$ cat src/rtl/sram_dma.sv
// Block-copy / fill engine driving one port of the dual-port SRAM.
// Optional fill mode is built only when SRAM_DMA_FILL_EN is defined.
module sram_dma #(
    parameter int AW = 16,
    parameter int LW = 16
) (
    input  logic          clk,
    input  logic          rst_n,
    input  logic          start,
    input  logic          abort,
    input  logic          fill_mode,
    input  logic [AW-1:0] src_addr,
    input  logic [AW-1:0] dst_addr,
    input  logic [LW-1:0] len,
    input  logic [31:0]   fill_data,
    output logic          busy,
    output logic          done,
    output logic          ram_en,
    output logic          ram_we,
    output logic [3:0]    ram_wem,
    output logic [AW-1:0] ram_addr,
    output logic [31:0]   ram_din,
    input  logic [31:0]   ram_dout
);

    typedef enum logic [2:0] {IDLE, RD, WR, FILL, DONE} state_t;

    state_t        state, state_nx;
    logic [AW-1:0] src_ptr, dst_ptr;
    logic [LW-1:0] count;
    logic          accept;
    logic          last;

    assign accept = (state == IDLE) && start && !abort;
    assign last   = (count == LW'(1));

`ifdef SRAM_DMA_FILL_EN
    logic [31:0] fill_q;

    always_ff @(posedge clk or negedge rst_n) begin
        if (!rst_n)
            fill_q <= '0;
        else if (accept)
            fill_q <= fill_data;
    end
`else
    logic unused_fill;
    assign unused_fill = ^{fill_mode, fill_data};
`endif

    always_ff @(posedge clk or negedge rst_n) begin
        if (!rst_n)
            state <= IDLE;
        else
            state <= state_nx;
    end

    // Pointers and count; the abort cycle's access still advances them, harmlessly.
    always_ff @(posedge clk or negedge rst_n) begin
        if (!rst_n) begin
            src_ptr <= '0;
            dst_ptr <= '0;
            count   <= '0;
        end else if (accept) begin
            src_ptr <= src_addr;
            dst_ptr <= dst_addr;
            count   <= len;
        end else if (state == WR) begin
            src_ptr <= src_ptr + 1'b1;
            dst_ptr <= dst_ptr + 1'b1;
            count   <= count - 1'b1;
        end else if (state == FILL) begin
            dst_ptr <= dst_ptr + 1'b1;
            count   <= count - 1'b1;
        end
    end

    always_comb begin
        state_nx = state;
        case (state)
            IDLE: begin
                if (accept) begin
                    if (len == '0)
                        state_nx = DONE;
`ifdef SRAM_DMA_FILL_EN
                    else if (fill_mode)
                        state_nx = FILL;
`endif
                    else
                        state_nx = RD;
                end
            end
            RD:      state_nx = abort ? IDLE : WR;
            WR:      state_nx = abort ? IDLE : (last ? DONE : RD);
`ifdef SRAM_DMA_FILL_EN
            FILL:    state_nx = abort ? IDLE : (last ? DONE : FILL);
`endif
            DONE:    state_nx = IDLE;
            default: state_nx = IDLE;
        endcase
    end

    always_comb begin
        busy     = 1'b0;
        done     = 1'b0;
        ram_en   = 1'b0;
        ram_we   = 1'b0;
        ram_wem  = '0;
        ram_addr = '0;
        ram_din  = '0;
        case (state)
            RD: begin
                busy     = 1'b1;
                ram_en   = 1'b1;
                ram_addr = src_ptr;
            end
            WR: begin
                busy     = 1'b1;
                ram_en   = 1'b1;
                ram_we   = 1'b1;
                ram_wem  = '1;
                ram_addr = dst_ptr;
                ram_din  = ram_dout;
            end
`ifdef SRAM_DMA_FILL_EN
            FILL: begin
                busy     = 1'b1;
                ram_en   = 1'b1;
                ram_we   = 1'b1;
                ram_wem  = '1;
                ram_addr = dst_ptr;
                ram_din  = fill_q;
            end
`endif
            DONE:    done = 1'b1;
            default: ;
        endcase
    end

endmodule

$ cat config.mk
export PLATFORM = ihp-sg13g2
export DESIGN_NAME = sram_dma
export DESIGN_NICKNAME = d
export VERILOG_FILES = /design/src/rtl/sram_dma.sv
export SDC_FILE = /design/constraint.sdc
export NUM_CORES = 1
export LEC_CHECK = 0
export ABC_AREA = 1
export BUFFER_PORTS_ARGS = -buffer_cell sg13g2_buf_2
export CORE_MARGIN = 17
export CORE_UTILIZATION = 44
export CTS_CLUSTER_DIAMETER = 50
export DETAILED_ROUTE_END_ITERATION = 10
export PLACE_DENSITY = 0.79
export SLEW_MARGIN = 20
export SYNTH_ARGS = -nofsm -noshare
export SYNTH_HDL_FRONTEND = slang
export SYNTH_SLANG_ARGS = --single-unit
$ cat constraint.sdc
create_clock -name clk -period 1.4 [get_ports clk]
set_input_delay 0.28 -clock clk [delete_from_list [all_inputs] [get_ports clk]]
set_output_delay 0.28 -clock clk [all_outputs]
set_load 0.01 [all_outputs]
==> metrics.cfg, run 1 <==
[status]
status=finished, violations left
violations=negative setup slack

[sta]
max_freq_ghz=0.676
grt_setup_unrepaired=true
whs_ns=0.180
finalSetupViolCount=4
finalMaxSlewViolations=0
maxSlewHeadroom=0.887
setup_slack_ns=-0.0788
skew_ns=0.00655
worstMarginPinSlew_ns=0.283
period_needed_ns=1.48
drv_fanout=0
finalCritPeriodShare=1.06
timing.final.hold_violations=0

[logic_synthesis]
synth-seq-cells=51
synth_top_cells_by_count=67 x nand2_1, 54 x o21ai_1, 51 x dfrbpq_1
synth_top_flop_cell=dfrbpq_1
synth_top_cell_by_area=dfrbpq_1
netlist.area_leader.share=0.429
syn_area_per_cell_um2=13.3
synth_cell_type_count=21
yosysWarnings=1
syn-num-nets=554
synth_area_leaders=dfrbpq_1 43%, o21ai_1 8.4%, nand2_1 8.3%, a22oi_1 6.0%, nor2b_1 5.6%
syn_inst=437
ys_seq_area_frac=0.429
syn-cell-area_um2=5830
synth_most_common_cell=nand2_1

[clocking]
htree_levels=3
clock-sinks=51
numCtsBuffers=9
cts_tree=done
postCtsHoldBufs=0
insertion_delay_ns=0.23
cts_buffer_depth=2
clk_pin_slew_worst_paths_ns=0.05
cts_root_buf=buf_4

[critical_path]
reg2regPathDepth=11
critPathLaunchType=flip-flop
path_class=flip-flop to flip-flop
r2r_end=src_ptr[15]
crit_arrival_ns=1.59
reg2reg_from=src_ptr[1]
cp.required_ns=1.51
ff2ff_setup_slack_ns=-0.08
cp_max_fo=4
end_kind=flip-flop

[finish]
syn2layout_area_growth_pct=43.6
final_cells=652
drive_above_1_share=0.371
nets=766
utilization=0.666
diodes=0

[global_routing]
grt_first_pass_wirelength_um=24000
grtUsageTotal=0.0943
grt_remaining_overflow=0
antenna_found_initial=0
grt_max_degree=9
grt_pass1_vias=3676

[placed_design]
gp_congestion=0.599
dp_hpwl_um=12700
dp.cells=616
io_buffers=139

[die]
io_pins=173
num_rows=29
die_height_um=149
initial_core_util=0.463
core_um2=12600
dieArea_um2=22200
dieWidth_um=149
tap_cells=0

[power_and_ir_drop]
power_mw=6.64
ir_drop_mv=24.5
powerDensity_nw_per_um2=794
leakage_nw=323

[route]
detail-route-antenna-nets=0
drc=0
drt_iter0_markers=269
vias=3812
detail_route.vias_per_cell=5.85
routedWlPerCell_um=25.3
dr.pass1.iters=4
routed_wl_um=16500

[run]
maxCapViolations=0

[worst_hold_path]
whs_endpoint=state[1]
min_from=abort
hold_depth=2
hold_path.class=input pin to flip-flop

## placed cells by master, fill, tap and decap left out, drive strengths merged
cell    netlist  final
buf          25    235
a21oi        10     10
o21ai        54     54
nand3b        1      1
a22oi        32     32
inv          47     52
nor4          5      5
nand2        68     68
nand3        32     32
xor2          4      4
dfrbpq       51     51
nand4         5      5
nor3         14     14
a221oi        2      2
nand2b        9      9
xnor2        12     12
nor2         30     30
nor2b        36     36
## stage by stage
| stage | cell area (um2) | worst slack, ns | TNS (ns) |
|---|---|---|---|
| after global placement | 7420 | 0.0323 | 0 |
| after detailed placement | 7420 | -0.000343 | -0.000343 |
| after floorplan | 5830 | -0.0443 | -0.0849 |
| final | 8370 | -0.0788 | -0.154 |
| after CTS | 7720 | 0.00234 | 0 |
| after global routing | 8370 | -0.175 | -2.53 |
## sequential cells by signal (all words and copies together) (netlist names)
name,cells
src_ptr,16
state,3
count,16
dst_ptr,16
## layout make-up
type	instances	area, um2
fillers	652	4210
inverters	47	269
clock inverters	5	27.2
flip-flops and latches	51	2510
multi-input cells	314	3080
repair buffers	226	2360
clock buffers	9	131
## worst max-delay path by stage
stage / start / slack [ns] / end / cells past startpoint
2_1_floorplan: src_ptr[0] / -0.04 / src_ptr[14] / 10
3_3_place_gp: start / 0.03 / dst_ptr[15] / 8
3_5_place_dp: dst_ptr[3] / -0.0003 / dst_ptr[15] / 10
4_1_cts: state[1] / 0.002 / ram_addr[9] / 9
5_1_grt: src_ptr[1] / -0.18 / src_ptr[15] / 11
6_report: src_ptr[1] / -0.08 / src_ptr[15] / 11
## metal layers
metal,GRT usage,vias up,routed length [um]
Metal5,0,-,0
Metal3,0.141,121,6880
Metal1,-,1934,-
Metal2,0.247,1757,9020
Metal4,0,0,628
## power by group
part / internal [mW] / switching (mW)
clock network: 0.248 / 0.337
registers: 2.91 / 0.438
logic: 1.29 / 1.42
total: 4.44 / 2.20
## worst max-delay path, stage by stage (launching register included)
cell      delay, ns
dfrbpq_2       0.20
nand2_2        0.08
nor3_2         0.14
nand4_1        0.17
nor3_2         0.14
nand4_1        0.13
buf_2          0.12
nor3_2         0.14
nand2_2        0.09
nand2_2        0.04
nand3_1        0.07
nand2_1        0.04
## cell families after synthesis
group | share of synthesized area
and+or+nand+nor | 0.292
xor gates and xnor gates | 0.0399
AOI/OAI and AO/OA | 0.164
buffers and inverters | 0.0750
DFF | 0.429
## repair_timing
action | 4_1_cts | 5_1_grt
resized for setup | 19 | 78
gates cloned | 0 | 0
pin swaps | 3 | 11
setup buffers | 7 | 16
hold endpoints to repair | 0 | 0
endpoints found under the setup margin | 52 | 53
Power figures use the tool's default switching activity.
==> inputs of run 2 (changes only) <==
--- a/config.mk
+++ b/config.mk
@@ -12,6 +12,7 @@
 export CTS_CLUSTER_DIAMETER = 50
 export DETAILED_ROUTE_END_ITERATION = 10
 export PLACE_DENSITY = 0.79
+export SKIP_CTS_REPAIR_TIMING = 1
 export SLEW_MARGIN = 20
 export SYNTH_ARGS = -nofsm -noshare
 export SYNTH_HDL_FRONTEND = slang
==> run 2 against run 1 <==
The run still ends with negative setup slack unresolved; clock power grew 1%; setup slack gained 0.022 ns; register-to-register slack gained 0.02 ns; power shrank 2.2%; critical path depth is the same; clock-buffer cell count is the same; global-route usage shrank 0.077 points; non-clock buffer count shrank 5; utilization shrank 1.8 points; first-iteration DRC count shrank 16%; sequential power is essentially flat; critical path type unchanged; critical endpoint unchanged; highest routed layer is now Metal5.
==> metrics.cfg, run 2 (synthesized netlist as in run 1, its figures left out) <==
[clocking]
clk_pin_slew_worst_paths_ns=0.05  ; about the same
numCtsBuffers=9  ; unchanged
clock-sinks=51  ; unchanged
insertion_delay_ns=0.24  ; about the same
cts_tree=done
cts_root_buf=buf_4
htree_levels=3  ; unchanged
cts_buffer_depth=2  ; unchanged

[die]
die_height_um=149  ; unchanged
dieArea_um2=22200  ; unchanged
dieWidth_um=149  ; unchanged
initial_core_util=0.463  ; unchanged
core_um2=12600  ; unchanged
num_rows=29  ; unchanged
io_pins=173  ; unchanged
tap_cells=0  ; unchanged

[sta]
finalCritPeriodShare=1.04  ; -0.0157
drv_fanout=0  ; unchanged
setup_slack_ns=-0.0568  ; +0.0220 ns
finalSetupViolCount=4  ; unchanged
whs_ns=0.172  ; -0.00759 ns
timing.final.hold_violations=0  ; unchanged
period_needed_ns=1.46  ; -0.0220 ns
maxSlewHeadroom=0.885  ; -0.00245
skew_ns=0.00723  ; +0.000677 ns
max_freq_ghz=0.686  ; +1.5%
tns_ns=-0.147  ; +0.00699 ns
finalMaxSlewViolations=0  ; unchanged
grt_setup_unrepaired=true
worstMarginPinSlew_ns=0.289  ; +0.00615 ns

[finish]
reg.largest.list=count (16), dst_ptr (16), src_ptr (16)
final_cells=647  ; -0.77%
nets=761  ; -0.65%
drive_above_1_share=0.348  ; -0.0234
utilization=0.647  ; -0.0182
mostFrequentLayoutCells=151 x buf_2, 56 x buf_1, 54 x o21ai_1, 50 x nand2_1, 49 x inv_1
diodes=0  ; unchanged
final_common_cell=buf_2
syn2layout_area_growth_pct=39.7

[status]
status=finished, violations left
violations=negative setup slack

[route]
detail-route-antenna-nets=0  ; unchanged
drc=0  ; unchanged
vias=3760  ; -1.4%
routed_wl_um=16000  ; -3.0%
dr.pass1.iters=4  ; unchanged
routedWlPerCell_um=24.8  ; -2.3%
detail_route.vias_per_cell=5.81  ; -0.60%
drt_iter0_markers=227  ; -16%

[placed_design]
io_buffers=139  ; unchanged
dp_hpwl_um=12700  ; unchanged
dp.cells=616  ; unchanged
gp_congestion=0.599  ; unchanged

[critical_path]
cp.required_ns=1.52  ; about the same
crit_arrival_ns=1.58  ; about the same
cp_max_fo=4  ; unchanged
crit_start=src_ptr[1]
path_class=flip-flop to flip-flop
reg2reg_from=src_ptr[1]
end_kind=flip-flop
critPathLaunchType=flip-flop

[worst_hold_path]
min_from=abort
hold_path.class=input pin to flip-flop

[global_routing]
grtUsageTotal=0.0935  ; -0.000770
grt_pass1_vias=3656  ; -0.54%
grt_remaining_overflow=0  ; unchanged
antenna_found_initial=0  ; unchanged
grt_first_pass_wirelength_um=23800  ; -0.75%
grt_max_degree=9  ; unchanged

[power_and_ir_drop]
power_mw=6.50  ; -2.2%
ir_drop_mv=24.2  ; -1.3%
powerDensity_nw_per_um2=798  ; +0.54%
leakage_nw=329  ; +1.9%

[run]
maxCapViolations=0  ; unchanged

==> run 2: changes by cell type in the layout (fill, tap and decap cells not counted), moves of 2 or more <==
cell / change
buf_16: -4
buf_2: -2
nand2_1: +4
nand2_2: -4
nor2b_1: +7
nor2b_2: -7
==> run 2: cell type report <==
| type | instances | area [um2] |
|---|---|---|
| Fill cell | 674 | 4430 |
| Timing Repair Buffer | 221 | 2180 |
| Clock inverter | 5 | 27.2 |
| Multi-Input combinational cell | 314 | 3030 |
| Sequential cell | 51 | 2510 |
| Inverter | 47 | 269 |
| Clock buffer | 9 | 131 |
==> run 2: critical path: stages (launching register included) <==
cell and delay [ns]:
dfrbpq_2 0.20, nand2_2 0.08, nor3_2 0.14, nand4_1 0.17, nor3_2 0.14, nand4_1 0.12, buf_2 0.12, nor3_2 0.12
nand2_2 0.08, nand2_2 0.04, nand3_1 0.08, nand2_1 0.05
==> run 2: routing by layer <==
layer | up-vias | track usage | routed length [um]
Metal1 | 1928 | - | -
Metal2 | 1714 | 0.245 | 8790
Metal3 | 116 | 0.141 | 6690
Metal5 | - | 0 | 2
Metal4 | 2 | 0 | 541
==> run 2: path summary, 6_finish.rpt <==
kind	slack, ns	depth (start not counted)	to
min reg2reg	0.32	2	count[9]
max in group asynchronous	0.71	3	src_ptr[7]
min	0.17	2	state[1]
max reg2reg	-0.06	11	src_ptr[15]
max	-0.06	11	src_ptr[15]
min in group asynchronous	0.28	1	count[0]
==> run 2: where the power goes <==
part	internal (mW)	switching [mW]
clock	0.248	0.342
combinational	1.19	1.38
sequential	2.91	0.428
==> run 2: through the flow <==
stage | worst slack (ns) | cell area (um2)
final | -0.0568 | 8140
after global routing | -0.153 | 8140
after detailed placement | -0.000343 | 7420
after global placement | 0.0323 | 7420
after floorplan | -0.0443 | 5830
after CTS | -0.168 | 7580
==> inputs of run 3 (changes only) <==
--- a/config.mk
+++ b/config.mk
@@ -12,6 +12,7 @@
 export CTS_CLUSTER_DIAMETER = 50
 export DETAILED_ROUTE_END_ITERATION = 10
 export PLACE_DENSITY = 0.79
+export RECOVER_POWER = 50
 export SKIP_CTS_REPAIR_TIMING = 1
 export SLEW_MARGIN = 20
 export SYNTH_ARGS = -nofsm -noshare
==> run 3 against run 2 <==
The run still ends with negative setup slack unresolved; flip-flop and latch count unchanged; first-iteration DRC count is 3.1% higher; critical path depth is the same; global-route usage stayed put; sequential power hardly changed.
==> metrics.cfg, run 3 (synthesized netlist as in run 1, its figures left out) <==
[finish]
syn2layout_area_growth_pct=39.2
finish.instance_area_um2=8110  ; -0.33%
final_common_cell=buf_2
fill_cells=679  ; +0.74%
nets=761  ; unchanged
diodes=0  ; unchanged
mostFrequentLayoutCells=149 x buf_2, 60 x buf_1, 54 x o21ai_1, 50 x nand2_1, 49 x inv_1
reg.largest.list=count (16), dst_ptr (16), src_ptr (16)
drive_above_1_share=0.342  ; -0.00618

[sta]
whs_ns=0.171  ; -0.000850 ns
timing.final.hold_violations=0  ; unchanged
max_freq_ghz=0.688  ; +0.27%
drv_fanout=0  ; unchanged
finalMaxSlewViolations=0  ; unchanged
worstMarginPinSlew_ns=0.286  ; -0.00378 ns
finalSetupViolCount=4  ; unchanged
finalCritPeriodShare=1.04  ; -0.00284
period_needed_ns=1.45  ; -0.00398 ns
setup_slack_ns=-0.0528  ; +0.00398 ns
grt_setup_unrepaired=true
skew_ns=0.00708  ; -0.000148 ns
maxSlewHeadroom=0.886  ; +0.00151

[placed_design]
gp_congestion=0.599  ; unchanged
io_buffers=139  ; unchanged
post_dp_cell_area_um2=7420  ; unchanged
dp_hpwl_um=12700  ; unchanged

[worst_hold_path]
hold_path.class=input pin to flip-flop
whs_endpoint=state[1]
min_from=abort
hold_depth=2  ; unchanged

[route]
vias=3753  ; -0.19%
dr.pass1.iters=4  ; unchanged
detail-route-antenna-nets=0  ; unchanged
drc=0  ; unchanged
routed_wl_um=16000  ; -0.21%
drt_iter0_markers=234  ; +3.1%
detail_route.vias_per_cell=5.80  ; -0.19%
routedWlPerCell_um=24.7  ; -0.21%

[clocking]
htree_levels=3  ; unchanged
clk_pin_slew_worst_paths_ns=0.05  ; about the same
cts_tree=done
cts_root_buf=buf_4
numCtsBuffers=9  ; unchanged
insertion_delay_ns=0.24  ; about the same
cts_buffer_depth=2  ; unchanged
clock-sinks=51  ; unchanged

[critical_path]
critPathLaunchType=flip-flop
end_kind=flip-flop
reg2regPathDepth=11  ; unchanged
path_class=flip-flop to flip-flop
r2r_end=src_ptr[15]
cp.required_ns=1.52  ; about the same
crit_arrival_ns=1.57  ; about the same
cp_max_fo=4  ; unchanged
ff2ff_setup_slack_ns=-0.05  ; about the same
reg2reg_from=src_ptr[1]

[die]
initial_core_util=0.463  ; unchanged
io_pins=173  ; unchanged
die_height_um=149  ; unchanged
num_rows=29  ; unchanged
dieArea_um2=22200  ; unchanged
tap_cells=0  ; unchanged
core_um2=12600  ; unchanged
dieWidth_um=149  ; unchanged

[run]
maxCapViolations=0  ; unchanged

[global_routing]
antenna_found_initial=0  ; unchanged
grtUsageTotal=0.0935  ; unchanged
grt_pass1_vias=3656  ; unchanged
grt_first_pass_wirelength_um=23800  ; unchanged
grt_remaining_overflow=0  ; unchanged
grt_max_degree=9  ; unchanged

[power_and_ir_drop]
leakage_nw=330  ; about the same
powerDensity_nw_per_um2=799  ; +0.10%
ir_drop_mv=24.2  ; about the same

[status]
status=finished, violations left
violations=negative setup slack

[run 3: worst max path at each step]
stage	startpoint	to	slack (ns)
after floorplan	src_ptr[0]	src_ptr[14]	-0.04
after global placement	start	dst_ptr[15]	0.03
after detailed placement	dst_ptr[3]	dst_ptr[15]	-0.0003
after CTS	state[1]	ram_din[15]	-0.17
after global routing	src_ptr[1]	src_ptr[15]	-0.15
final	src_ptr[1]	src_ptr[15]	-0.05
[run 3: metrics by stage]
stage / setup WS [ns] / setup TNS, ns / instances / power (mW) / utilization
CTS: -0.168 / -4.54 / 630 / 6.12 / 0.603
global route: -0.153 / -2.54 / 647 / 6.87 / 0.645
detailed placement: -0.000343 / -0.000343 / 616 / 5.54 / 0.590
floorplan: -0.0443 / -0.0849 / 437 / 4.61 / -
finish: -0.0528 / -0.141 / 647 / 6.48 / 0.645
global placement: 0.0323 / 0 / 616 / 5.43 / 0.590
[run 3: cell type report]
class	count	area, um2	area share
multi-input combinational	314	3030	0.374
sequential	51	2510	0.309
timing repair buffer	221	2150	0.265
inverter	47	269	0.0331
clock buffer	9	131	0.0161
clock inverter	5	27.2	0.00335
[run 3: metal layers]
layer | vias to the layer above | wire (um) | GRT usage
Metal5 | - | 0 | 0
Metal2 | 1720 | 8810 | 0.245
Metal4 | 0 | 505 | 0
Metal3 | 106 | 6670 | 0.141
Metal1 | 1927 | - | -
[run 3: where the power goes]
part / internal [mW] / switching, mW
combinational: 1.18 / 1.38
sequential: 2.91 / 0.428
clock: 0.248 / 0.343
[run 3: worst max-delay path, stage by stage (launching register included)]
cell,delay [ns]
dfrbpq_2,0.20
nand2_2,0.08
nor3_2,0.14
nand4_1,0.17
nor3_2,0.14
nand4_1,0.12
buf_2,0.12
nor3_2,0.12
nand2_2,0.08
nand2_2,0.04
nand3_1,0.08
nand2_1,0.05
